The PDK used here is ASAP7 with modified .lib files: the timing, capacitance and power values were changed, while the .lef, .gds and wire RC files are unchanged. All results below are for the modified .lib, and differ from what the original PDK gives.

File: config.mk
export PLATFORM = asap7
export DESIGN_NAME = mp_mult_unit
export DESIGN_NICKNAME = d
export VERILOG_FILES = /design/src/rtl/mp_mult_unit.sv
export SDC_FILE = /design/constraint.sdc
export NUM_CORES = 1
export LEC_CHECK = 0
export BUFFER_PORTS_ARGS = -buffer_cell BUFx2_ASAP7_75t_R
export CORE_ASPECT_RATIO = 0.7
export CORE_MARGIN = 1.5
export CORE_UTILIZATION = 60
export CORNER = WC
export DETAILED_ROUTE_END_ITERATION = 16
export GPL_TIMING_DRIVEN = 0
export PLACE_DENSITY_LB_ADDON = 0.1
export RECOVER_POWER = 50
export SLEW_MARGIN = 0
export SYNTH_ARGS = -nofsm -noshare
export SYNTH_HDL_FRONTEND = slang
export SYNTH_SLANG_ARGS = --single-unit
export TNS_END_PERCENT = 10
export WC_NLDM_LIB_FILES = /design/modified/asap7sc7p5t_AO_RVT_SS_nldm_211120.lib /design/modified/asap7sc7p5t_INVBUF_RVT_SS_nldm_220122.lib /design/modified/asap7sc7p5t_OA_RVT_SS_nldm_211120.lib /design/modified/asap7sc7p5t_SIMPLE_RVT_SS_nldm_211120.lib /design/modified/asap7sc7p5t_SEQ_RVT_SS_nldm_220123.lib
File: constraint.sdc
# times in ps, capacitances in fF
create_clock -name i_clk -period 3080 [get_ports i_clk]
set_input_delay 154 -clock i_clk [delete_from_list [all_inputs] [get_ports i_clk]]
set_output_delay 154 -clock i_clk [all_outputs]
set_load 0.5 [all_outputs]
File: src/rtl/mp_mult_unit.sv
// mp_mult_unit: multi-word unsigned multiplier (schoolbook operand scanning) on a shared single-port word SRAM.
// Define MUL_TRIM_EN to strip leading zero words from the reported result size.
module mp_mult_unit #(
    parameter int ADRBW = 20,
    parameter int WRDBW = 16,
    parameter int VARBW = 16
) (
    input  logic             i_clk,
    input  logic             i_rst_n,
    input  logic             i_valid,
    input  logic [VARBW-1:0] i_varsize_x1,
    input  logic [VARBW-1:0] i_varsize_x2,
    input  logic [ADRBW-1:0] i_x1addr,
    input  logic [ADRBW-1:0] i_x2addr,
    input  logic [ADRBW-1:0] i_x3addr,
    input  logic [WRDBW-1:0] i_rdata,
    output logic             o_wen,
    output logic [ADRBW-1:0] o_addr,
    output logic [WRDBW-1:0] o_wdata,
    output logic [VARBW-1:0] o_varsize_x3,
    output logic             o_busy,
    output logic             o_err,
    output logic             o_done
);

    localparam int DW = 2 * WRDBW;

    typedef enum logic [2:0] {
        IDLE,
        LD_A,
        RD_B,
        RD_C,
        WR,
        WR_CARRY,
        TRIM,
        DONE
    } state_t;

    state_t           state;
    logic [ADRBW-1:0] x1a;
    logic [ADRBW-1:0] x2a;
    logic [ADRBW-1:0] x3a;
    logic [VARBW-1:0] n1;
    logic [VARBW-1:0] n2;
    logic [VARBW-1:0] n_tot;
    logic [VARBW-1:0] i;
    logic [VARBW-1:0] j;
    logic [WRDBW-1:0] a;
    logic [WRDBW-1:0] b;
    logic [WRDBW-1:0] carry;
    logic             skip;
    logic             ovf;
`ifdef MUL_TRIM_EN
    logic [VARBW-1:0] sz;
`endif

    logic [VARBW:0]   size_sum;
    logic             start_bad;
    logic             i_last;
    logic             j_last;
    logic [ADRBW-1:0] x3_ij;
    logic [WRDBW-1:0] mul_b;
    logic [WRDBW-1:0] mul_c;
    logic [DW-1:0]    t;

    assign size_sum  = {1'b0, i_varsize_x1} + {1'b0, i_varsize_x2};
    assign start_bad = (i_varsize_x1 == '0) || (i_varsize_x2 == '0) || size_sum[VARBW];
    assign i_last    = (i == n1 - VARBW'(1));
    assign j_last    = (j == n2 - VARBW'(1));
    assign x3_ij     = x3a + ADRBW'(i) + ADRBW'(j);

    // Product is formed the cycle before WR so the write data can be registered;
    // b and c come straight from the SRAM in the cycle they are read.
    always_comb begin
        mul_b = (state == RD_B) ? i_rdata : b;
        mul_c = (state == RD_C) ? i_rdata : '0;
        t     = DW'(a) * DW'(mul_b) + DW'(mul_c) + DW'(carry);
    end

    always_ff @(posedge i_clk) begin
        if (!i_rst_n) begin
            state        <= IDLE;
            x1a          <= '0;
            x2a          <= '0;
            x3a          <= '0;
            n1           <= '0;
            n2           <= '0;
            n_tot        <= '0;
            i            <= '0;
            j            <= '0;
            a            <= '0;
            b            <= '0;
            carry        <= '0;
            skip         <= 1'b0;
            ovf          <= 1'b0;
`ifdef MUL_TRIM_EN
            sz           <= '0;
`endif
            o_wen        <= 1'b0;
            o_addr       <= '0;
            o_wdata      <= '0;
            o_varsize_x3 <= '0;
            o_busy       <= 1'b0;
            o_err        <= 1'b0;
            o_done       <= 1'b0;
        end else begin
            case (state)
                IDLE: begin
                    if (i_valid) begin
                        x1a          <= i_x1addr;
                        x2a          <= i_x2addr;
                        x3a          <= i_x3addr;
                        n1           <= i_varsize_x1;
                        n2           <= i_varsize_x2;
                        n_tot        <= size_sum[VARBW-1:0];
                        i            <= '0;
                        j            <= '0;
                        carry        <= '0;
                        skip         <= start_bad;
                        ovf          <= size_sum[VARBW];
                        o_busy       <= 1'b1;
                        o_err        <= 1'b0;
                        o_varsize_x3 <= '0;
                        o_addr       <= start_bad ? '0 : i_x1addr;
                        state        <= LD_A;
                    end
                end

                // Rejected starts spend this one cycle here with the SRAM port idle.
                LD_A: begin
                    if (skip) begin
                        o_err        <= ovf;
                        o_varsize_x3 <= '0;
                        o_done       <= 1'b1;
                        state        <= DONE;
                    end else begin
                        a      <= i_rdata;
                        carry  <= '0;
                        j      <= '0;
                        o_addr <= x2a;
                        state  <= RD_B;
                    end
                end

                RD_B: begin
                    b      <= i_rdata;
                    o_addr <= x3_ij;
                    if (i == '0) begin
                        o_wen   <= 1'b1;
                        o_wdata <= t[WRDBW-1:0];
                        carry   <= t[DW-1:WRDBW];
                        state   <= WR;
                    end else begin
                        state <= RD_C;
                    end
                end

                RD_C: begin
                    o_wen   <= 1'b1;
                    o_wdata <= t[WRDBW-1:0];
                    carry   <= t[DW-1:WRDBW];
                    state   <= WR;
                end

                WR: begin
                    if (!j_last) begin
                        j       <= j + VARBW'(1);
                        o_wen   <= 1'b0;
                        o_wdata <= '0;
                        o_addr  <= x2a + ADRBW'(j) + ADRBW'(1);
                        state   <= RD_B;
                    end else begin
                        o_wen   <= 1'b1;
                        o_wdata <= carry;
                        o_addr  <= x3a + ADRBW'(i) + ADRBW'(n2);
                        state   <= WR_CARRY;
                    end
                end

                WR_CARRY: begin
                    o_wen   <= 1'b0;
                    o_wdata <= '0;
                    if (!i_last) begin
                        i      <= i + VARBW'(1);
                        o_addr <= x1a + ADRBW'(i) + ADRBW'(1);
                        state  <= LD_A;
                    end else begin
`ifdef MUL_TRIM_EN
                        sz     <= n_tot;
                        o_addr <= x3a + ADRBW'(n_tot - VARBW'(1));
                        state  <= TRIM;
`else
                        o_addr       <= '0;
                        o_varsize_x3 <= n_tot;
                        o_done       <= 1'b1;
                        state        <= DONE;
`endif
                    end
                end

`ifdef MUL_TRIM_EN
                TRIM: begin
                    if (sz > VARBW'(1) && i_rdata == '0) begin
                        sz     <= sz - VARBW'(1);
                        o_addr <= x3a + ADRBW'(sz - VARBW'(2));
                    end else begin
                        o_addr       <= '0;
                        o_varsize_x3 <= sz;
                        o_done       <= 1'b1;
                        state        <= DONE;
                    end
                end
`endif

                DONE: begin
                    o_done <= 1'b0;
                    o_busy <= 1'b0;
                    state  <= IDLE;
                end

                default: begin
                    o_wen   <= 1'b0;
                    o_addr  <= '0;
                    o_wdata <= '0;
                    o_busy  <= 1'b0;
                    o_done  <= 1'b0;
                    state   <= IDLE;
                end
            endcase
        end
    end

endmodule

File: asap7_excerpts/config.mk
# Some lines of asap7/config.mk
# The design's config.mk overrides what is set with ?=.
export DONT_USE_CELLS          = *x1p*_ASAP7* *xp*_ASAP7*
export DONT_USE_CELLS          += SDF* ICG*
export IO_PLACER_H             ?= M4
export IO_PLACER_V             ?= M5
export PLACE_DENSITY ?= 0.60
export MIN_ROUTING_LAYER       ?= M2
export MIN_CLK_ROUTING_LAYER   ?= M4
export MAX_ROUTING_LAYER       ?= M7
File: asap7_excerpts/tech.lef
# Some lines of asap7/lef/asap7_tech_1x_201209.lef
LAYER M1
  TYPE ROUTING ;
  DIRECTION VERTICAL ;
  PITCH 0.036 ;
  WIDTH 0.018 ;
END M1
LAYER M2
  TYPE ROUTING ;
  DIRECTION HORIZONTAL ;
  WIDTH 0.018 ;
  PITCH 0.045 0.036 ;
END M2
LAYER M3
  TYPE ROUTING ;
  DIRECTION VERTICAL ;
  PITCH 0.036 ;
  WIDTH 0.018 ;
END M3
LAYER M4
  TYPE ROUTING ;
  DIRECTION HORIZONTAL ;
  PITCH 0.048 ;
  WIDTH 0.024 ;
END M4
LAYER M5
  TYPE ROUTING ;
  DIRECTION VERTICAL ;
  PITCH 0.048 ;
  WIDTH 0.024 ;
END M5
LAYER M6
  TYPE ROUTING ;
  DIRECTION HORIZONTAL ;
  PITCH 0.064 ;
  WIDTH 0.032 ;
END M6
LAYER M7
  TYPE ROUTING ;
  DIRECTION VERTICAL ;
  PITCH 0.064 ;
  WIDTH 0.032 ;
  TYPE ROUTING ;
  DIRECTION VERTICAL ;
END M7
# Some lines of asap7/lef/asap7sc7p5t_28_R_1x_220121a.lef
SITE asap7sc7p5t
  CLASS CORE ;
  SIZE 0.054 BY 0.270 ;
END asap7sc7p5t
File: asap7_excerpts/setRC.tcl
# Some lines of asap7/setRC.tcl
# kohm/um and fF/um, for estimates until the routed wires are extracted.
set_layer_rc -layer M2 -resistance 4.62311E-02 -capacitance 1.84542E-01
set_layer_rc -layer M3 -resistance 3.63251E-02 -capacitance 1.53955E-01
set_layer_rc -layer M4 -resistance 2.03083E-02 -capacitance 1.89434E-01
set_layer_rc -layer M5 -resistance 1.93005E-02 -capacitance 1.71593E-01
set_layer_rc -layer M6 -resistance 1.18619E-02 -capacitance 1.76146E-01
set_layer_rc -layer M7 -resistance 1.25311E-02 -capacitance 1.47030E-01
set_wire_rc -signal -resistance 3.23151E-02 -capacitance 1.73323E-01
set_wire_rc -clock -resistance 5.13971E-02 -capacitance 1.44549E-01
File: asap7_excerpts/modified/cells.lib
/* Modified .lib (not the original ASAP7 values) */
/* Excerpt of the modified library that the flow read. Cells: for some kinds of gate, the type with
   the most instances after synthesis of run 1. Some cells of the worst setup path after layout of
   run 1 are included. Some of that path's arcs have their delay table, with only the index points
   near the path's slews and loads. Of an arc's conditions, only those that set its delay on the
   path are kept. The other tables are samples, cut to their first index points. Units and nominal
   conditions, the same in each file, are given once. Everything else is left out. */
/* /design/modified/asap7sc7p5t_AO_RVT_SS_nldm_211120.lib (modified) */
library (asap7sc7p5t_AO_RVT_SS_nldm_211120) {
  delay_model : table_lookup;
  capacitive_load_unit (1,ff);
  leakage_power_unit : "1pW";
  time_unit : "1ps";
  voltage_unit : "1V";
  input_threshold_pct_fall : 50;
  input_threshold_pct_rise : 50;
  nom_voltage : 0.63;
  output_threshold_pct_fall : 50;
  output_threshold_pct_rise : 50;
  slew_lower_threshold_pct_fall : 10;
  slew_lower_threshold_pct_rise : 10;
  slew_upper_threshold_pct_fall : 90;
  slew_upper_threshold_pct_rise : 90;
  lu_table_template (delay_template_7x7_x1) {
    variable_1 : input_net_transition;
    variable_2 : total_output_net_capacitance;
  }
  cell (AO21x1_ASAP7_75t_R) {
    area : 0.08748;
    leakage_power () {
      value : 1053.08;
    }
    pin (Y) {
      direction : output;
      function : "(A1 * A2) + (B)";
    }
    pin (A1) {
      direction : input;
      capacitance : 0.591682;
    }
    pin (A2) {
      direction : input;
      capacitance : 0.60749;
    }
    pin (B) {
      direction : input;
      capacitance : 0.608512;
    }
  }
  cell (AO221x1_ASAP7_75t_R) {
    area : 0.1458;
    pin (Y) {
      direction : output;
      function : "(A1 * A2) + (B1 * B2) + (C)";
      timing () {
        related_pin : "B1";
        timing_sense : positive_unate;
        timing_type : combinational;
        when : "(A1 * !A2 * B2 * !C)";
        cell_fall (delay_template_7x7_x1) {
          index_1 ("40, 80, 160");
          index_2 ("0.72, 1.44, 2.88");
          values ( \
            "76.224, 84.5842, 98.4332", \
            "90.2965, 98.8971, 112.987", \
            "108.919, 117.859, 132.267" \
          );
        }
      }
    }
    pin (A1) {
      direction : input;
      capacitance : 0.502728;
    }
    pin (A2) {
      direction : input;
      capacitance : 0.465368;
    }
    pin (B1) {
      direction : input;
      capacitance : 0.556204;
    }
    pin (B2) {
      direction : input;
      capacitance : 0.51872;
    }
    pin (C) {
      direction : input;
      capacitance : 0.515079;
    }
  }
}
/* /design/modified/asap7sc7p5t_INVBUF_RVT_SS_nldm_220122.lib (modified) */
library (asap7sc7p5t_INVBUF_RVT_SS_nldm_211120) {
  lu_table_template (delay_template_7x7_x1) {
    variable_1 : input_net_transition;
    variable_2 : total_output_net_capacitance;
  }
  cell (BUFx2_ASAP7_75t_R) {
    area : 0.0729;
    leakage_power () {
      value : 1546.44;
    }
    pin (Y) {
      direction : output;
      function : "A";
    }
    pin (A) {
      direction : input;
      capacitance : 0.5065;
    }
  }
  cell (BUFx3_ASAP7_75t_R) {
    area : 0.08748;
    pin (Y) {
      direction : output;
      function : "A";
      timing () {
        related_pin : "A";
        timing_sense : positive_unate;
        timing_type : combinational;
        cell_rise (delay_template_7x7_x1) {
          index_1 ("40, 80, 160, 320");
          index_2 ("5.76, 11.52");
          values ( \
            "64.6638, 83.1177", \
            "79.313, 97.9079", \
            "99.8928, 118.408", \
            "128.086, 146.981" \
          );
        }
      }
    }
    pin (A) {
      direction : input;
      capacitance : 0.587707;
    }
  }
  cell (INVx1_ASAP7_75t_R) {
    area : 0.04374;
    leakage_power () {
      value : 728.373;
    }
    pin (Y) {
      direction : output;
      function : "!A";
      timing () {
        related_pin : "A";
        timing_sense : negative_unate;
        timing_type : combinational;
        cell_rise (delay_template_7x7_x1) {
          index_1 ("20, 40, 80");
          index_2 ("0.72, 1.44, 2.88, 5.76");
          values ( \
            "20.0772, 26.438, 38.6966, 62.9685", \
            "26.6214, 35.4106, 48.7157, 73.0578", \
            "35.2835, 47.522, 65.8997, 93.1108" \
          );
        }
      }
    }
    pin (A) {
      direction : input;
      capacitance : 0.555615;
    }
  }
}
/* /design/modified/asap7sc7p5t_OA_RVT_SS_nldm_211120.lib (modified) */
library (asap7sc7p5t_OA_RVT_SS_nldm_211120) {
  lu_table_template (delay_template_7x7_x1) {
    variable_1 : input_net_transition;
    variable_2 : total_output_net_capacitance;
  }
  cell (OA211x2_ASAP7_75t_R) {
    area : 0.11664;
    leakage_power () {
      value : 1728.43;
    }
    pin (Y) {
      direction : output;
      function : "(A1 * B * C) + (A2 * B * C)";
      timing () {
        related_pin : "B";
        timing_sense : positive_unate;
        timing_type : combinational;
        when : "(A1 * !A2 * C)";
        cell_fall (delay_template_7x7_x1) {
          index_1 ("20, 40");
          index_2 ("2.88, 5.76, 11.52");
          values ( \
            "56.7788, 65.7619, 80.4838", \
            "63.0569, 72.0159, 86.7669" \
          );
        }
      }
    }
    pin (A1) {
      direction : input;
      capacitance : 0.407266;
    }
    pin (A2) {
      direction : input;
      capacitance : 0.433263;
    }
    pin (B) {
      direction : input;
      capacitance : 0.328448;
    }
    pin (C) {
      direction : input;
      capacitance : 0.33764;
    }
  }
}
/* /design/modified/asap7sc7p5t_SIMPLE_RVT_SS_nldm_211120.lib (modified) */
library (asap7sc7p5t_SIMPLE_RVT_SS_nldm_211120) {
  lu_table_template (delay_template_7x7_x1) {
    variable_1 : input_net_transition;
    variable_2 : total_output_net_capacitance;
  }
  power_lut_template (power_template_7x7_x1) {
    variable_1 : input_transition_time;
    variable_2 : total_output_net_capacitance;
  }
  cell (AND2x2_ASAP7_75t_R) {
    area : 0.08748;
    leakage_power () {
      value : 2326.21;
    }
    pin (Y) {
      direction : output;
      function : "(A * B)";
      timing () {
        related_pin : "A";
        timing_sense : positive_unate;
        timing_type : combinational;
        cell_rise (delay_template_7x7_x1) {
          index_1 ("5, 10, 20");
          index_2 ("1.44, 2.88, 5.76");
          values ( \
            "22.0986, 26.5297, 34.334", \
            "23.2123, 27.6411, 35.4509", \
            "25.258, 29.6731, 37.4805" \
          );
        }
      }
    }
    pin (A) {
      direction : input;
      capacitance : 0.393796;
    }
    pin (B) {
      direction : input;
      capacitance : 0.431541;
    }
  }
  cell (FAx1_ASAP7_75t_R) {
    area : 0.20412;
    leakage_power () {
      value : 2270.52;
    }
    pin (CON) {
      direction : output;
      function : "(!A * !B) + (!A * !CI) + (!B * !CI)";
      timing () {
        related_pin : "A";
        timing_sense : negative_unate;
        timing_type : combinational;
        cell_rise (delay_template_7x7_x1) {
          index_1 ("5, 10, 20");
          index_2 ("0.72, 1.44, 2.88");
          values ( \
            "36.5704, 48.2696, 71.4715", \
            "38.7066, 50.4416, 73.699", \
            "42.4799, 54.2566, 77.4923" \
          );
        }
      }
      internal_power () {
        related_pin : "CI";
        when : "(!A * B)";
        rise_power (power_template_7x7_x1) {
          index_1 ("5, 10");
          index_2 ("0.72, 1.44");
          values ( \
            "0.101699, 0.102061", \
            "0.101079, 0.101705" \
          );
        }
      }
    }
    pin (SN) {
      direction : output;
      function : "(A * B * !CI) + (A * !B * CI) + (!A * B * CI) + (!A * !B * !CI)";
    }
    pin (A) {
      direction : input;
      capacitance : 1.84956;
    }
    pin (B) {
      direction : input;
      capacitance : 2.02375;
    }
    pin (CI) {
      direction : input;
      capacitance : 1.53571;
    }
  }
  cell (NAND2x1_ASAP7_75t_R) {
    area : 0.08748;
    leakage_power () {
      value : 683.333;
    }
    pin (Y) {
      direction : output;
      function : "(!A) + (!B)";
      timing () {
        related_pin : "A";
        timing_sense : negative_unate;
        timing_type : combinational;
        cell_rise (delay_template_7x7_x1) {
          index_1 ("5, 10");
          index_2 ("0.72, 1.44");
          values ( \
            "16.1529, 21.2748", \
            "17.9272, 23.0931" \
          );
        }
      }
    }
    pin (A) {
      direction : input;
      capacitance : 0.980393;
    }
    pin (B) {
      direction : input;
      capacitance : 0.979911;
    }
  }
  cell (NOR2x1_ASAP7_75t_R) {
    area : 0.08748;
    leakage_power () {
      value : 1230.8;
    }
    pin (Y) {
      direction : output;
      function : "(!A * !B)";
      timing () {
        related_pin : "B";
        timing_sense : negative_unate;
        timing_type : combinational;
        cell_fall (delay_template_7x7_x1) {
          index_1 ("80, 160");
          index_2 ("1.44, 2.88");
          values ( \
            "52.8311, 69.5622", \
            "72.6489, 96.2262" \
          );
        }
      }
    }
    pin (A) {
      direction : input;
      capacitance : 0.82738;
    }
    pin (B) {
      direction : input;
      capacitance : 0.840976;
    }
  }
  cell (OR2x2_ASAP7_75t_R) {
    area : 0.08748;
    leakage_power () {
      value : 1799.87;
    }
    pin (Y) {
      direction : output;
      function : "(A) + (B)";
    }
    pin (A) {
      direction : input;
      capacitance : 0.55818;
    }
    pin (B) {
      direction : input;
      capacitance : 0.574449;
    }
  }
  cell (OR3x1_ASAP7_75t_R) {
    area : 0.08748;
    pin (Y) {
      direction : output;
      function : "(A) + (B) + (C)";
      timing () {
        related_pin : "A";
        timing_sense : positive_unate;
        timing_type : combinational;
        cell_rise (delay_template_7x7_x1) {
          index_1 ("40, 80");
          index_2 ("2.88, 5.76");
          values ( \
            "57.0533, 80.9763", \
            "66.5546, 90.5405" \
          );
        }
      }
    }
    pin (A) {
      direction : input;
      capacitance : 0.648031;
    }
    pin (B) {
      direction : input;
      capacitance : 0.602866;
    }
    pin (C) {
      direction : input;
      capacitance : 0.60348;
    }
  }
  cell (XNOR2x2_ASAP7_75t_R) {
    area : 0.16038;
    leakage_power () {
      value : 3640.76;
    }
    pin (Y) {
      direction : output;
      function : "(A * B) + (!A * !B)";
      timing () {
        related_pin : "A";
        timing_sense : negative_unate;
        timing_type : combinational;
        when : "!B";
        cell_fall (delay_template_7x7_x1) {
          index_1 ("40, 80, 160");
          index_2 ("1.44, 2.88");
          values ( \
            "86.9735, 94.7534", \
            "99.3096, 107.139", \
            "117.406, 125.164" \
          );
        }
      }
      internal_power () {
        related_pin : "B";
        when : "!A";
        rise_power (power_template_7x7_x1) {
          index_1 ("5, 10");
          index_2 ("1.44, 2.88");
          values ( \
            "0.277066, 0.281019", \
            "0.27453, 0.2784" \
          );
        }
      }
    }
    pin (A) {
      direction : input;
      capacitance : 0.857081;
    }
    pin (B) {
      direction : input;
      capacitance : 0.815851;
    }
  }
}
/* /design/modified/asap7sc7p5t_SEQ_RVT_SS_nldm_220123.lib (modified) */
library (asap7sc7p5t_SEQ_RVT_SS_nldm_220123) {
  lu_table_template (delay_template_7x7) {
    variable_1 : input_net_transition;
    variable_2 : total_output_net_capacitance;
  }
  power_lut_template (passive_power_template_7x1) {
    variable_1 : input_transition_time;
  }
  cell (DFFHQNx1_ASAP7_75t_R) {
    area : 0.2916;
    leakage_power () {
      value : 3400.1;
    }
    pin (QN) {
      direction : output;
      function : "IQN";
      timing () {
        related_pin : "CLK";
        timing_sense : non_unate;
        timing_type : rising_edge;
        cell_fall (delay_template_7x7) {
          index_1 ("20, 40");
          index_2 ("0.72, 1.44, 2.88");
          values ( \
            "92.225, 102.522, 118.743", \
            "100.696, 110.988, 127.213" \
          );
        }
      }
    }
    pin (CLK) {
      direction : input;
      capacitance : 0.388575;
      internal_power () {
        when : "(!D * !QN)";
        fall_power (passive_power_template_7x1) {
          index_1 ("5, 10, 20");
          values ( \
            "0.315911, 0.314439, 0.311571" \
          );
        }
      }
    }
    pin (D) {
      direction : input;
      capacitance : 0.456512;
    }
    ff (IQN,IQNN) {
      clocked_on : "CLK";
      next_state : "!D";
    }
  }
}
# results with the modified .lib
Word level (Yosys, flattened, before mapping):

Index checks and enable logic that the tools add are counted.

* bits of input ports: 111
* output and inout port bits: 56
* bits in registers: 249

* mux-type cells: 39
* reductions and logical operators: 26
* bitwise gates (word level): 5
* $mul: 1
* equality and inequality tests: 15
* $add $sub $neg: 14

Operators by type and width (number)
* two-way mux 16 bit: 11
* case mux 16 bit (4 select lines): 2
* case mux 20 bit (6 select lines): 1
* adder 20 x 16 -> 20 bit: 5
* two-way mux 20 bit: 5
* case mux 16 bit (3 select lines): 2
* adder 32 x 16 -> 32 bit: 2
* logical NOT 16 bit: 3
* adder 20 x 1 -> 20 bit (second input constant): 2
* adder 16 x 1 -> 16 bit (second input constant): 2
* == test 16 bit: 2
* multiplier 16 x 16 -> 32 bit: 1
* case mux 16 bit (2 select lines): 1
* subtractor 16 x 1 -> 16 bit (second input constant): 2
* case mux 3 bit (6 select lines): 1
* adder 16 x 16 -> 17 bit: 1
* two-way mux 3 bit: 5
* inequality test 2 bit (second input constant): 6
* AND reduction 3 bit: 4
* AND reduction 4 bit: 3
* == test 3 bit (second input constant): 3
* AND reduction 2 bit: 4
* two-way mux 1 bit: 7
* == test 3 x 2 -> 1 bit (second input constant): 2
* 15 further kinds: 23

Logic depth before layout (Yosys ltp):

Gate-level depths: netlist of run 1.

* word-level depth: 7
* mapped depth: 35

Worst setup path after synthesis of run 1:

No wires, ideal clock.

* path type: reg-to-reg
* start point: register state[2]
* end point: register carry[14]
* required time: 3066.5 ps
* stages on the path, launching flop included: 36
* data arrival time: 2444.4 ps
* library setup time: 13.5 ps
* slack: 622.1 ps
* period minus slack after synthesis: 2457.9 ps
* cell sequence: DFFHQNx1 -> BUFx3 -> INVx1 -> OR3x1 -> BUFx2 -> BUFx3 -> BUFx2 -> BUFx2 -> AO21x1 -> BUFx2 -> BUFx2 -> NOR2x1 -> FAx1 -> INVx1 -> FAx1 -> INVx1 -> FAx1 -> INVx1 -> FAx1 -> INVx1 -> FAx1 -> INVx1 -> FAx1 -> OR2x2 -> MAJx2 -> MAJx2 -> MAJx2 -> MAJx2 -> MAJx2 -> OAI21x1 -> AO221x1 -> OA211x2 -> AO21x1 -> AO32x1 -> XNOR2x2 -> AO32x1

* cells in the longest elaborated chain, start to end: 7

RTL lines
* start, declared: line 39 `state_t state;`
* start signal, assigned: line 82 `state <= IDLE;`
* start signal, assigned: line 125 `state <= LD_A;`
* start signal, assigned: line 135 `state <= DONE;`
* == test 3 x 2 -> 1 bit: line 75, 107
* two-way mux 16 bit
* multiplier 16 x 16 -> 32 bit: line 77 `t = DW'(a) * DW'(mul_b) + DW'(mul_c) + DW'(carry);`
* adder 32 x 16 -> 32 bit (2 in a row): line 77
* two-way mux 16 bit: line 148 `if (i == '0) begin`
* case mux 16 bit (4 select lines): line 107 `case (state)`
* end signal, assigned: line 151 `carry <= t[DW-1:WRDBW];`
* end signal, assigned: line 161 `carry <= t[DW-1:WRDBW];`
* end, declared: line 50 `logic [WRDBW-1:0] carry;`

Several ways; a longest one is shown, not always the timed one. The select of a mux whose other input is x is not followed.
A chain may end at the register's enable or synchronous reset.

Worst setup path after layout of run 1:

Same ends and word-level chain as after synthesis.

The excerpt's cells in the synthesized netlist of run 1:

Instances and area
* INVx1: number 545, total area 23.838 um^2
* BUFx2: number 339, total area 24.713 um^2
* NOR2x1: number 313, total area 27.381 um^2
* DFFHQNx1: number 249, total area 72.608 um^2
* FAx1: number 242, total area 49.397 um^2
* XNOR2x2: number 213, total area 34.161 um^2
* OA211x2: number 172, total area 20.062 um^2
* OR2x2: number 159, total area 13.909 um^2
* NAND2x1: number 158, total area 13.822 um^2
* AND2x2: number 101, total area 8.835 um^2
* AO21x1: number 95, total area 8.311 um^2
* OR3x1: number 75, total area 6.561 um^2
* AO221x1: number 58, total area 8.456 um^2
* BUFx3: number 6, total area 0.525 um^2
* other types (35): number 644, total area 81.415 um^2
* all cells: number 3369, total area 393.995 um^2

Worst setup path after layout of run 1, arc by arc:

Loads are pin plus wire capacitance. Wire resistance can move a delay away from a plain table lookup.

* path type: reg-to-reg
* clock arrival at the launching flip-flop: 191.9 ps

Arcs
* DFFHQNx1: timing arc CLK -> QN, edge in and out rise -> fall, wire delay to the input 0.0 ps, input slew 33.2 ps, output load 0.59 fF, arc delay 95.9 ps, output arrival 287.8 ps
* BUFx2: timing arc A -> Y, edge in and out fall -> fall, wire delay to the input 0.0 ps, input slew 34.9 ps, output load 7.66 fF, arc delay 80.7 ps, output arrival 368.5 ps
* INVx1: timing arc A -> Y, edge in and out fall -> rise, wire delay to the input 0.6 ps, input slew 68.6 ps, output load 2.45 fF, arc delay 55.8 ps, output arrival 425.0 ps
* OR3x1: timing arc A -> Y, edge in and out rise -> rise, wire delay to the input 0.1 ps, input slew 69.1 ps, output load 3.96 fF, arc delay 72.6 ps, output arrival 497.6 ps
* BUFx2: timing arc A -> Y, edge in and out rise -> rise, wire delay to the input 0.7 ps, input slew 83.0 ps, output load 10.78 fF, arc delay 113.7 ps, output arrival 612.0 ps
* BUFx3: timing arc A -> Y, edge in and out rise -> rise, wire delay to the input 2.5 ps, input slew 127.1 ps, output load 9.60 fF, arc delay 103.0 ps, output arrival 717.5 ps
* BUFx2: timing arc A -> Y, edge in and out rise -> rise, wire delay to the input 1.1 ps, input slew 80.9 ps, output load 9.96 fF, arc delay 110.2 ps, output arrival 828.8 ps
* BUFx2: timing arc A -> Y, edge in and out rise -> rise, wire delay to the input 1.4 ps, input slew 117.2 ps, output load 10.67 fF, arc delay 121.9 ps, output arrival 952.1 ps
* AO21x1: timing arc A2 -> Y, edge in and out rise -> rise, wire delay to the input 1.2 ps, input slew 127.4 ps, output load 0.59 fF, arc delay 72.6 ps, output arrival 1025.9 ps
* BUFx2: timing arc A -> Y, edge in and out rise -> rise, wire delay to the input 0.0 ps, input slew 28.3 ps, output load 10.35 fF, arc delay 89.4 ps, output arrival 1115.3 ps
* BUFx2: timing arc A -> Y, edge in and out rise -> rise, wire delay to the input 4.6 ps, input slew 122.1 ps, output load 11.57 fF, arc delay 127.8 ps, output arrival 1247.7 ps
* NOR2x1: timing arc B -> Y, edge in and out rise -> fall, wire delay to the input 4.6 ps, input slew 136.6 ps, output load 2.06 fF, arc delay 76.1 ps, output arrival 1328.4 ps
* [... 9 more ...]
* OA221x2: timing arc C -> Y, edge in and out fall -> fall, wire delay to the input 0.1 ps, input slew 33.0 ps, output load 0.67 fF, arc delay 39.5 ps, output arrival 2324.1 ps
* OA22x2: timing arc B1 -> Y, edge in and out fall -> fall, wire delay to the input 0.1 ps, input slew 20.5 ps, output load 2.60 fF, arc delay 42.4 ps, output arrival 2366.6 ps
* AO221x1: timing arc C -> Y, edge in and out fall -> fall, wire delay to the input 0.7 ps, input slew 26.6 ps, output load 1.62 fF, arc delay 85.2 ps, output arrival 2452.5 ps
* AO221x1: timing arc B1 -> Y, edge in and out fall -> fall, wire delay to the input 0.2 ps, input slew 48.1 ps, output load 0.50 fF, arc delay 76.5 ps, output arrival 2529.2 ps
* OA211x2: timing arc B -> Y, edge in and out fall -> fall, wire delay to the input 0.0 ps, input slew 30.5 ps, output load 4.18 fF, arc delay 63.6 ps, output arrival 2592.9 ps
* OAI21x1: timing arc A1 -> Y, edge in and out fall -> rise, wire delay to the input 1.3 ps, input slew 37.5 ps, output load 2.59 fF, arc delay 32.8 ps, output arrival 2627.0 ps
* AO221x1: timing arc B1 -> Y, edge in and out rise -> rise, wire delay to the input 0.3 ps, input slew 45.8 ps, output load 2.07 fF, arc delay 85.8 ps, output arrival 2713.1 ps
* OA211x2: timing arc A1 -> Y, edge in and out rise -> rise, wire delay to the input 0.4 ps, input slew 61.4 ps, output load 1.57 fF, arc delay 48.9 ps, output arrival 2762.4 ps
* AO21x1: timing arc B -> Y, edge in and out rise -> rise, wire delay to the input 0.1 ps, input slew 21.3 ps, output load 0.53 fF, arc delay 36.6 ps, output arrival 2799.1 ps
* AO32x1: timing arc B2 -> Y, edge in and out rise -> rise, wire delay to the input 0.1 ps, input slew 25.6 ps, output load 1.21 fF, arc delay 63.9 ps, output arrival 2863.1 ps
* XNOR2x2: timing arc A -> Y, edge in and out rise -> fall, wire delay to the input 0.2 ps, input slew 42.6 ps, output load 1.07 fF, arc delay 85.8 ps, output arrival 2949.0 ps
* AO32x1: timing arc B2 -> Y, edge in and out fall -> fall, wire delay to the input 0.2 ps, input slew 23.5 ps, output load 0.54 fF, arc delay 71.2 ps, output arrival 3020.4 ps

* data arrival time: 3020.5 ps
* required time: 3256.7 ps
* slack: 236.2 ps

# results with the modified .lib
==> results of run 1 <==
## placed cells by master (no fill, tap or decap), types with 6 or more instances in the layout
cell / count
FAx1: 242
AND2x2: 101
OA221x2: 6
OR5x1: 9
AND4x1: 26
AO22x1: 15
BUFx16f: 14
OR4x1: 35
AOI21x1: 17
BUFx4f: 11
OAI22x1: 11
AND5x1: 18
OR2x2: 159
INVx1: 544
MAJx2: 99
OA211x2: 172
NAND2x1: 158
AND3x1: 65
OAI21x1: 30
AO21x1: 95
NOR3x1: 6
AO221x1: 58
XOR2x2: 99
AO32x1: 20
NOR2x1: 313
OA22x2: 14
OR3x1: 75
DFFHQNx1: 249
AOI211x1: 10
XNOR2x2: 213
OA21x2: 114
BUFx2: 508
## per-layer routing
layer  vias to the layer above  share of wire (%)
M7                           -                  0
M6                           0               0.25
M5                          38                2.5
M4                         318                 23
M3                        3145                 39
M2                       16700                 35
M1                       10600                  -
## path summary, 6_finish.rpt
path | start | endpoint | slack [ps] | cells past startpoint
min reg2reg | o_varsize_x3[11] | o_varsize_x3[11] | 120 | 2
max | state[2] | carry[14] | 236 | 32
max reg2reg | state[2] | carry[14] | 236 | 32
min | i_x3addr[4] | x3a[4] | 46 | 3
## flip-flops by register name, summed over array words and instances (netlist names), 20 cells and up
signal,count
o_addr,20
x3a,20
x2a,20
x1a,20
## power by group
part	switching [uW]	internal, uW
clock	28.4	27.1
sequential	8.35	64.0
combinational	106	66.5
## synth_stat cells, types with 9 or more instances
cell	n
FAx1	242
AND3x1	65
OR3x1	75
NAND2x1	158
OR2x2	159
NOR2x1	313
AO22x1	15
OA211x2	172
AND5x1	18
AND4x1	26
BUFx2	339
MAJx2	99
OAI21x1	30
OA22x2	14
BUFx4f	11
AO32x1	20
AND2x2	101
AOI211x1	10
OR4x1	35
AO21x1	95
AOI21x1	17
DFFHQNx1	249
AO221x1	58
OAI22x1	11
OA21x2	114
INVx1	545
XNOR2x2	213
OR5x1	9
XOR2x2	99
## cell families (layout without fill, tap and decap cells)
| logic type | Yosys count | count (layout) | synth area share (%) |
|---|---|---|---|
| AOI/OAI and AO/OA | 588 | 588 | 17.8 |
| xor gates and xnor gates | 313 | 313 | 12.7 |
| adders and majority gates | 341 | 341 | 15.8 |
| buffers and inverters | 909 | 1104 | 13.0 |
| DFF | 249 | 249 | 18.4 |
| and+or+nand+nor | 969 | 969 | 22.1 |
## worst max-delay path: cells and delay by family (launching register included)
kind                       cells  cell delay (ps)
AOI/OAI and AO/OA             12              719
xor gates and xnor gates       2              192
adders and majority gates      4              570
buffers and inverters         10              904
DFF                            1               96
and+or+nand+nor                4              326
## metrics by stage
step	utilization [%]	power, uW	std cells
after floorplan	-	215	3369
after global routing	65.1	315	3760
final	65.1	305	3760
after CTS	65.1	302	3760
after detailed placement	64.0	248	3731
after global placement	64.0	245	3730
## final cells by class
| type | count | area (sq um) | share of cell area, % |
|---|---|---|---|
| multi-input cells | 2211 | 270 | 64.4 |
| plain buffers | 364 | 27.5 | 6.57 |
| flip-flops and latches | 249 | 72.6 | 17.3 |
| repair buffers | 166 | 12.2 | 2.92 |
| clock buffers | 24 | 6.52 | 1.55 |
| well taps | 196 | 5.72 | 1.36 |
| clock inverters | 5 | 0.744 | 0.177 |
| inverters | 545 | 23.9 | 5.69 |
==> impl_metrics.toml, run 1 <==
[logic_synthesis]
ys_seq_elements = 249
ys.flop_type = "DFFHQNx1"
synth-seq-area-share_pct = 18.4
synth.top_cells.by_area = "DFFHQNx1 (18%), FAx1 (13%), XNOR2x2 (8.7%)"
synth_area_sq_um = 394
synthArstFlopShare_pct = 0
syn_avg_cell_area_sq_um = 0.117
ys.warnings.count = 1
yosys.area.top_type = "DFFHQNx1"
synth.lib_cells_used.distinct = 49
yosys.area.top_type_share_pct = 18.4
synth_nets = 3722
netlist_instances = 3369

[cells_and_area]
nNetsFinal = 3907
final_layout_size_suffix_gt1_share_pct = 43.7
final.fill_count = 3515
synthesis_to_layout_area_growth_pct = 6.40
antennaDiodeCount = 0
stdcell_area_sq_um = 419

[die]
floorplan.initialDensity_pct = 61.2
floorplan.die_area_sq_um = 822
core_sq_um = 644
top_level_ports = 167
rows = 78
die_h_um = 24.4
chipWidth_um = 33.6

[route]
avg_wl_per_cell_um = 2.95
drt-m2-wl_mm = 3.92
m4_wirelength_mm = 2.58
wl_mm = 11.1
wl_m3_mm = 4.29
via_per_inst = 8.17
detail_route.drc_violations = 0
routed-via-count = 30700
drtIter0Drc = 942
detail-route-antenna-nets = 0
drt_first_pass_iters = 5

[timing]
fmaxAchievable_mhz = 352
fin_setup_tns_ps = 0
rsz0062_at_grt = "no"
timing_hold_violations_final = 0
fin_crit_ps = 2844
finalClockSkew_ps = 17.9
final_min_period_over_clock_period_pct = 92.3
timing.final.ws_setup_ps = 236
whs_ps = 46.0
transition_time_at_the_pin_with_the_least_slew_margin_ps = 279
finalSetupViolCount = 0
timing.slew.headroom_pct = 13.0
slew_viol_final = 0

[clock_tree]
clk_root_buffer_cell = "BUFx8"
cts-buffers-inserted = 17
clk_pin_slew_worst_paths_ps = 34
worst_skew_pair.late_latency_ps = 195
post_cts_resized = 0
clkSinkCount = 249
clockBufferDepth = 3
cts_hold_buffers = 0
cts-htree-levels = 1
cts_post_setup_buffers_inserted = 0
cts_tree = "done"

[pwr]
p_leak_uw = 5.02
vdd_drop_max_mv = 0.457
power.density_cell_area_nw_per_um2 = 727

[min_path]
worst_hold_path_class = "primary input to flop"

[run_status]
status = "finished, final reports clean"

[setup_path]
critPathCaptureType = "flop"
critical-path-top-cell-by-count = "BUFx2"
critical_path.startpoint_type = "flop"
cpMaxStageDelayCell = "FAx1"
path_class = "flop to flop"
worst_stage_delay_on_the_critical_path_ps = 170
worstPathMaxFanout = 10
cp.required_ps = 3257
timing.critical_path.arrival_ps = 3020

[global_routing]
grtUsagem4_pct = 10.8
grt_util_m2_pct = 40.4
grt_pass1_vias = 26900
maximum_number_of_pins_on_one_net_before_global_route_repair = 23
grt_remaining_overflow = 0
grt-busiest-layer = "M2"
grt_first_pass_wirelength_mm = 16.0
groute.usage.overall_pct = 15.9
m3_resource_use_gr_pct = 25.8

[placement]
buffer_ports.inserted = 165
dpl.hpwl_mm = 9.29
place_area_sq_um = 412
gp_congestion = 0.674
dp_worst_setup_slack_ps = 333

[run]
drv_cap = 0
Power figures use the tool's default switching activity.
==> inputs of run 2 (changes only) <==
Settings changed: ABC_AREA from default to 1.
# results with the modified .lib
==> run 2 against run 1 <==
Against the previous run: non-clock buffer count is 112 lower; highest routed layer unchanged; critical endpoint is now carry[15]; largest cell class unchanged; combinational power is 39% higher; critical path depth is 2 higher; cell count is 11% higher; die area is 2.3% higher; clock-buffer cell count is 1 lower; clock skew is 9.1 ps higher; setup slack better by 610 ps; clock power is 3% lower.
==> impl_metrics.toml, run 2 <==
[route]
avg_wl_per_cell_um = 2.58
m4_wirelength_mm = 2.24
wl_m3_mm = 4.14
routed-via-count = 30600
via_per_inst = 7.34
drt_first_pass_iters = 7
drt-m2-wl_mm = 4.20
detail-route-antenna-nets = 0
detail_route.drc_violations = 0
drtIter0Drc = 673
wl_mm = 10.8
route.top_layer_used = "M6"

[logic_synthesis]
library_cell_with_the_highest_instance_count_after_synthesis = "INVx1"
syn_avg_cell_area_sq_um = 0.107
yosys.area.top_type = "DFFHQNx1"
ys.warnings.count = 1
ys_seq_elements = 249
ys.flop_type = "DFFHQNx1"
synthArstFlopShare_pct = 0
yosys.area.top_type_share_pct = 18.0
synth_area_sq_um = 404
synth_top_cells_by_count = "INVx1 (858), AND2x2 (469), NAND2x1 (368)"
synth.top_cells.by_area = "DFFHQNx1 (18%), FAx1 (12%), AND2x2 (10%)"
synth_nets = 4128
synth-seq-area-share_pct = 18.0
netlist_instances = 3775
synth.lib_cells_used.distinct = 47

[setup_path]
cp.required_ps = 3255
worstPathMaxFanout = 10
critPathCaptureType = "flop"
regToRegSetupSlack_ps = 851
critical-path-top-cell-by-count = "AND2x2"
cpMaxStageDelayCell = "DFFHQNx1"
critical_path.startpoint_type = "flop"
path_class = "flop to flop"
worst_stage_delay_on_the_critical_path_ps = 150
timing.critical_path.arrival_ps = 2405

[cells_and_area]
final_common_cell = "INVx1"
finalNonFillerCells = 4169
final_layout_size_suffix_gt1_share_pct = 36.9
layout.cells.most_common_list = "INVx1 (858), AND2x2 (470), BUFx2 (396), NAND2x1 (369), DFFHQNx1 (249)"
nNetsFinal = 4314
antennaDiodeCount = 0
synthesis_to_layout_area_growth_pct = 6.08
fin_util_pct = 64.9

[timing]
finalSetupViolCount = 0
timing.final.ws_setup_ps = 851
transition_time_at_the_pin_with_the_least_slew_margin_ps = 308
timing_hold_violations_final = 0
slew_viol_final = 0
finalClockSkew_ps = 26.9
fmaxAchievable_mhz = 449
timing.slew.headroom_pct = 3.85
rsz0062_at_grt = "no"
fin_crit_ps = 2229
final_min_period_over_clock_period_pct = 72.4
fin_setup_tns_ps = 0

[run]
drv_cap = 0

[clock_tree]
cts_post_setup_buffers_inserted = 0
cts_tree = "done"
cts-buffers-inserted = 16
clk_root_buffer_cell = "BUFx8"
worst_skew_pair.late_latency_ps = 206
clk_pin_slew_worst_paths_ps = 35
clkSinkCount = 249
cts-htree-levels = 1
clockBufferDepth = 3

[global_routing]
grt_pass1_vias = 26400
maximum_number_of_pins_on_one_net_before_global_route_repair = 24
grt_remaining_overflow = 0
grt_first_pass_wirelength_mm = 15.7
groute.usage.overall_pct = 15.1

[die]
floorplan.initialDensity_pct = 61.1
floorplan.die_area_sq_um = 841
die_h_um = 24.7
top_level_ports = 167
chipWidth_um = 34.0
core_sq_um = 661
rows = 79

[placement]
buffer_ports.inserted = 166
dp_worst_setup_slack_ps = 993
dp_cells = 4139
dpl.hpwl_mm = 9.22
gp_congestion = 0.665

[run_status]
status = "finished, final reports clean"

[pwr]
totalPowerFinal_uw = 379
vdd_drop_max_mv = 0.542
share_seq_of_total_power_pct = 21.3
power_switching_uw = 187
power.density_cell_area_nw_per_um2 = 883
internal_power_of_the_cells_uw = 186
p_leak_uw = 5.39
power_switching_share_pct = 49.5
pwr-share-clk_pct = 14.3
share_comb_of_total_power_pct = 64.4

[min_path]
worst_hold_path_class = "primary input to flop"
run 2: changes by cell type after synthesis, sizes merged, moves of 89 or more:
cell   before  now
AND2      101  481
INV       545  880
NAND2     158  372
OAI21      30  231
XNOR2     214   23
NOR2      313  134
OR2       159   15
BUF       364  250
XOR2       99  193
MAJ        99   10
run 2: what timing repair did:
item                      in CTS  in global routing
hold endpoints to repair       0                  2
hold buffers                   0                  2
resized for setup              0                  0
run 2: kinds of logic after synthesis:
logic type / count (synthesis) / share of synthesized area (%)
buffers and inverters: 1130 / 14.6
flip-flops: 249 / 18.0
XOR/XNOR: 216 / 8.62
AND/OR/NAND/NOR: 1223 / 27.1
adder cells (fa/ha/maj): 252 / 12.5
AO/OA/AOI/OAI: 705 / 19.2
run 2: critical path, delay by kind of cell, from the launching register on:
family                   cells  cell delay (ps)
AO/OA/AOI/OAI                7              239
XOR/XNOR                     1              113
adder cells (fa/ha/maj)      5              556
buffers and inverters       11              754
flip-flops                   1              150
AND/OR/NAND/NOR             10              378
run 2: final timing paths:
check                                  from        end  depth (start not counted)
worst min register to register    carry[13]  carry[13]                          2
worst min-delay path            i_x3addr[3]     x3a[3]                          3
worst max-delay path               state[1]  carry[15]                         34
worst max register to register     state[1]  carry[15]                         34
run 2: final cells by class:
type | instances | area (sq um)
Multi-Input combinational cell | 2396 | 273
Fill cell | 4038 | 232
Sequential cell | 249 | 72.6
Inverter | 880 | 38.9
Buffer | 250 | 19.7
Timing Repair Buffer | 168 | 12.2
Clock buffer | 23 | 6.20
Tap cell | 198 | 5.77
Clock inverter | 5 | 0.933
run 2: power by group through the flow:
stage	Combinational [uW]	Clock [uW]	Sequential [uW]
floorplan	202	0	80.9
global placement	240	0	82.7
detailed placement	242	0	82.8
CTS	242	53.9	80.7
global route	256	56.2	81.5
finish	244	54.0	80.8
run 2: stage by stage:
| step | hold slack, ps | instance area [sq um] |
|---|---|---|
| floorplan | 106 | 404 |
| global placement | 112 | 422 |
| detailed placement | 112 | 422 |
| CTS | 2.16 | 429 |
| global route | 1.46 | 429 |
| finish | 9.63 | 429 |
run 2: per-layer routing:
| layer | vias to the layer above | GRT usage (%) |
|---|---|---|
| M1 | 11200 | - |
| M2 | 16700 | 41.0 |
| M3 | 2489 | 24.3 |
| M4 | 191 | 8.63 |
| M5 | 8 | 1.38 |
| M6 | 0 | 0 |
| M7 | - | 0 |
==> inputs of run 3 (changes only) <==
Settings changed: ABC_AREA 1 to 0.
Clock period 3080 ps to 2220 ps, I/O delays scaled along.
# results with the modified .lib
==> run 3 against run 2 <==
Against the previous run: the flow now finishes with violations (setup timing); power grew 12%; via count up 3.6%; critical path depth decreased by 3; clock-buffer cell count down 3; sequential power up 25%; first-iteration DRC count rose by 39%; critical path type unchanged; critical endpoint is now carry[14].
==> impl_metrics.toml, run 3 (synthesis gave the netlist of run 1 again) <==
[run_status]
status = "finished, violations left"
violations = "setup timing"

[die]
core_sq_um = 644
chipWidth_um = 33.6
rows = 78
die_h_um = 24.4
floorplan.die_area_sq_um = 822
floorplan.initialDensity_pct = 61.2
top_level_ports = 167

[clock_tree]
clk_pin_slew_worst_paths_ps = 35
clkSinkCount = 249
cts-htree-levels = 1
clk_root_buffer_cell = "BUFx8"
cts-buffers-inserted = 16
worst_skew_pair.late_latency_ps = 196
cts_tree = "done"
clockBufferDepth = 3

[route]
drtIter0Drc = 934
routed-via-count = 31700
avg_wl_per_cell_um = 2.95
m4_wirelength_mm = 2.68
wl_m3_mm = 4.45
detail-route-antenna-nets = 0
drt-m2-wl_mm = 3.92
wl_mm = 11.3
via_per_inst = 8.24
detail_route.drc_violations = 0
drt_first_pass_iters = 6

[setup_path]
cpMaxStageDelayCell = "FAx1"
cp_num_buf_inv = 9
critical_path.startpoint_type = "flop"
timing.critical_path.arrival_ps = 2440
path_class = "flop to flop"
worst_stage_delay_on_the_critical_path_ps = 145
critPathCaptureType = "flop"
cp.required_ps = 2398
worstPathMaxFanout = 8
timing.critical_path.max_delay_family = "compound AO/OA/AOI/OAI gates"

[placement]
gp_congestion = 0.677
dp_worst_setup_slack_ps = -239
buffer_ports.inserted = 165
dpl.hpwl_mm = 9.33
dp_cells = 3731

[timing]
timing.final.ws_setup_ps = -41.6
fin_setup_tns_ps = -127
rsz0062_at_grt = "yes"
fmaxAchievable_mhz = 442
final_min_period_over_clock_period_pct = 102
transition_time_at_the_pin_with_the_least_slew_margin_ps = 285
slew_viol_final = 0
finalClockSkew_ps = 19.6
fin_crit_ps = 2262
timing_hold_violations_final = 0
finalSetupViolCount = 5
timing.slew.headroom_pct = 10.9
whs_ps = 8.16

[cells_and_area]
antennaDiodeCount = 0
final_common_cell = "BUFx2"
finalNonFillerCells = 3849
regArea_sq_um = 72.6
multi_input_area_sq_um = 270
final.fill_count = 3492
final_layout_size_suffix_gt1_share_pct = 45.4
nNetsFinal = 3998
synthesis_to_layout_area_growth_pct = 8.73
layout.cells.most_common_list = "BUFx2 (550), INVx1 (541), NOR2x1 (306), DFFHQNx1 (249), FAx1 (242)"

[run]
drv_cap = 0

[min_path]
worst_hold_path_class = "primary input to flop"

[pwr]
p_leak_uw = 5.20
vdd_drop_max_mv = 0.536
totalPowerFinal_uw = 426
power.density_cell_area_nw_per_um2 = 994

[global_routing]
grt_first_pass_wirelength_mm = 16.3
grt_remaining_overflow = 0
grt_pass1_vias = 27600
maximum_number_of_pins_on_one_net_before_global_route_repair = 24
groute.usage.overall_pct = 16.2
## run 3: cell count changes in the layout (fill, tap and decap cells not counted), moves of 145 or more
cell,change
AND2x2,-369
INVx1,-317
NAND2x1,-211
OAI21x1,-201
XNOR2x2,+192
NOR2x1,+173
BUFx2,+154
OR2x2,+145
## run 3: power by group
group          switching (uW)  internal (uW)  total [uW]  leakage [uW]
Clock                    38.8           31.4        70.3         0.106
Sequential               11.8           88.7         101         0.723
Combinational             150           99.7         254          4.37
Total                     201            220         426          5.20
## run 3: path summary, 6_finish.rpt
kind | depth (start not counted) | from | to | slack (ps)
worst min-delay path | 3 | i_x3addr[11] | x3a[11] | 8
worst max-delay path | 31 | state[0] | carry[14] | -42
worst max register to register | 31 | state[0] | carry[14] | -42
worst min register to register | 2 | o_varsize_x3[5] | o_varsize_x3[5] | 119
## run 3: area by class of cell
class | count | area share [%]
flip-flops and latches | 249 | 16.9
plain buffers | 360 | 6.92
clock buffers | 20 | 1.27
well taps | 196 | 1.33
inverters | 545 | 5.58
clock inverters | 6 | 0.191
multi-input cells | 2211 | 63.1
repair buffers | 262 | 4.62
## run 3: routing by layer
| metal | vias to the layer above | GRT usage (%) | part of all wire [%] |
|---|---|---|---|
| M1 | 10700 | - | - |
| M4 | 297 | 10.8 | 24 |
| M5 | 29 | 2.08 | 2.3 |
| M3 | 3314 | 26.5 | 39 |
| M7 | - | 0.0207 | 0.0088 |
| M6 | 2 | 0.149 | 0.29 |
| M2 | 17300 | 40.8 | 35 |
## run 3: per-stage QoR
step	area, sq um	util, %
2_1_floorplan	395	-
3_3_place_gp	413	64.2
3_5_place_dp	413	64.2
4_1_cts	427	66.3
5_1_grt	428	66.6
6_report	428	66.6
## run 3: repair_timing
action | in CTS | in global routing
pin swaps | 60 | 26
resized for setup | 60 | 2
endpoints found under the hold margin | 0 | 9
setup buffers | 69 | 13
hold buffers | 0 | 9
endpoints found under the setup margin | 17 | 10
gates cloned | 5 | 0
## run 3: worst min-delay path, stage by stage
cell,delay [ps]
BUFx2,34
OA211x2,42
BUFx2,41
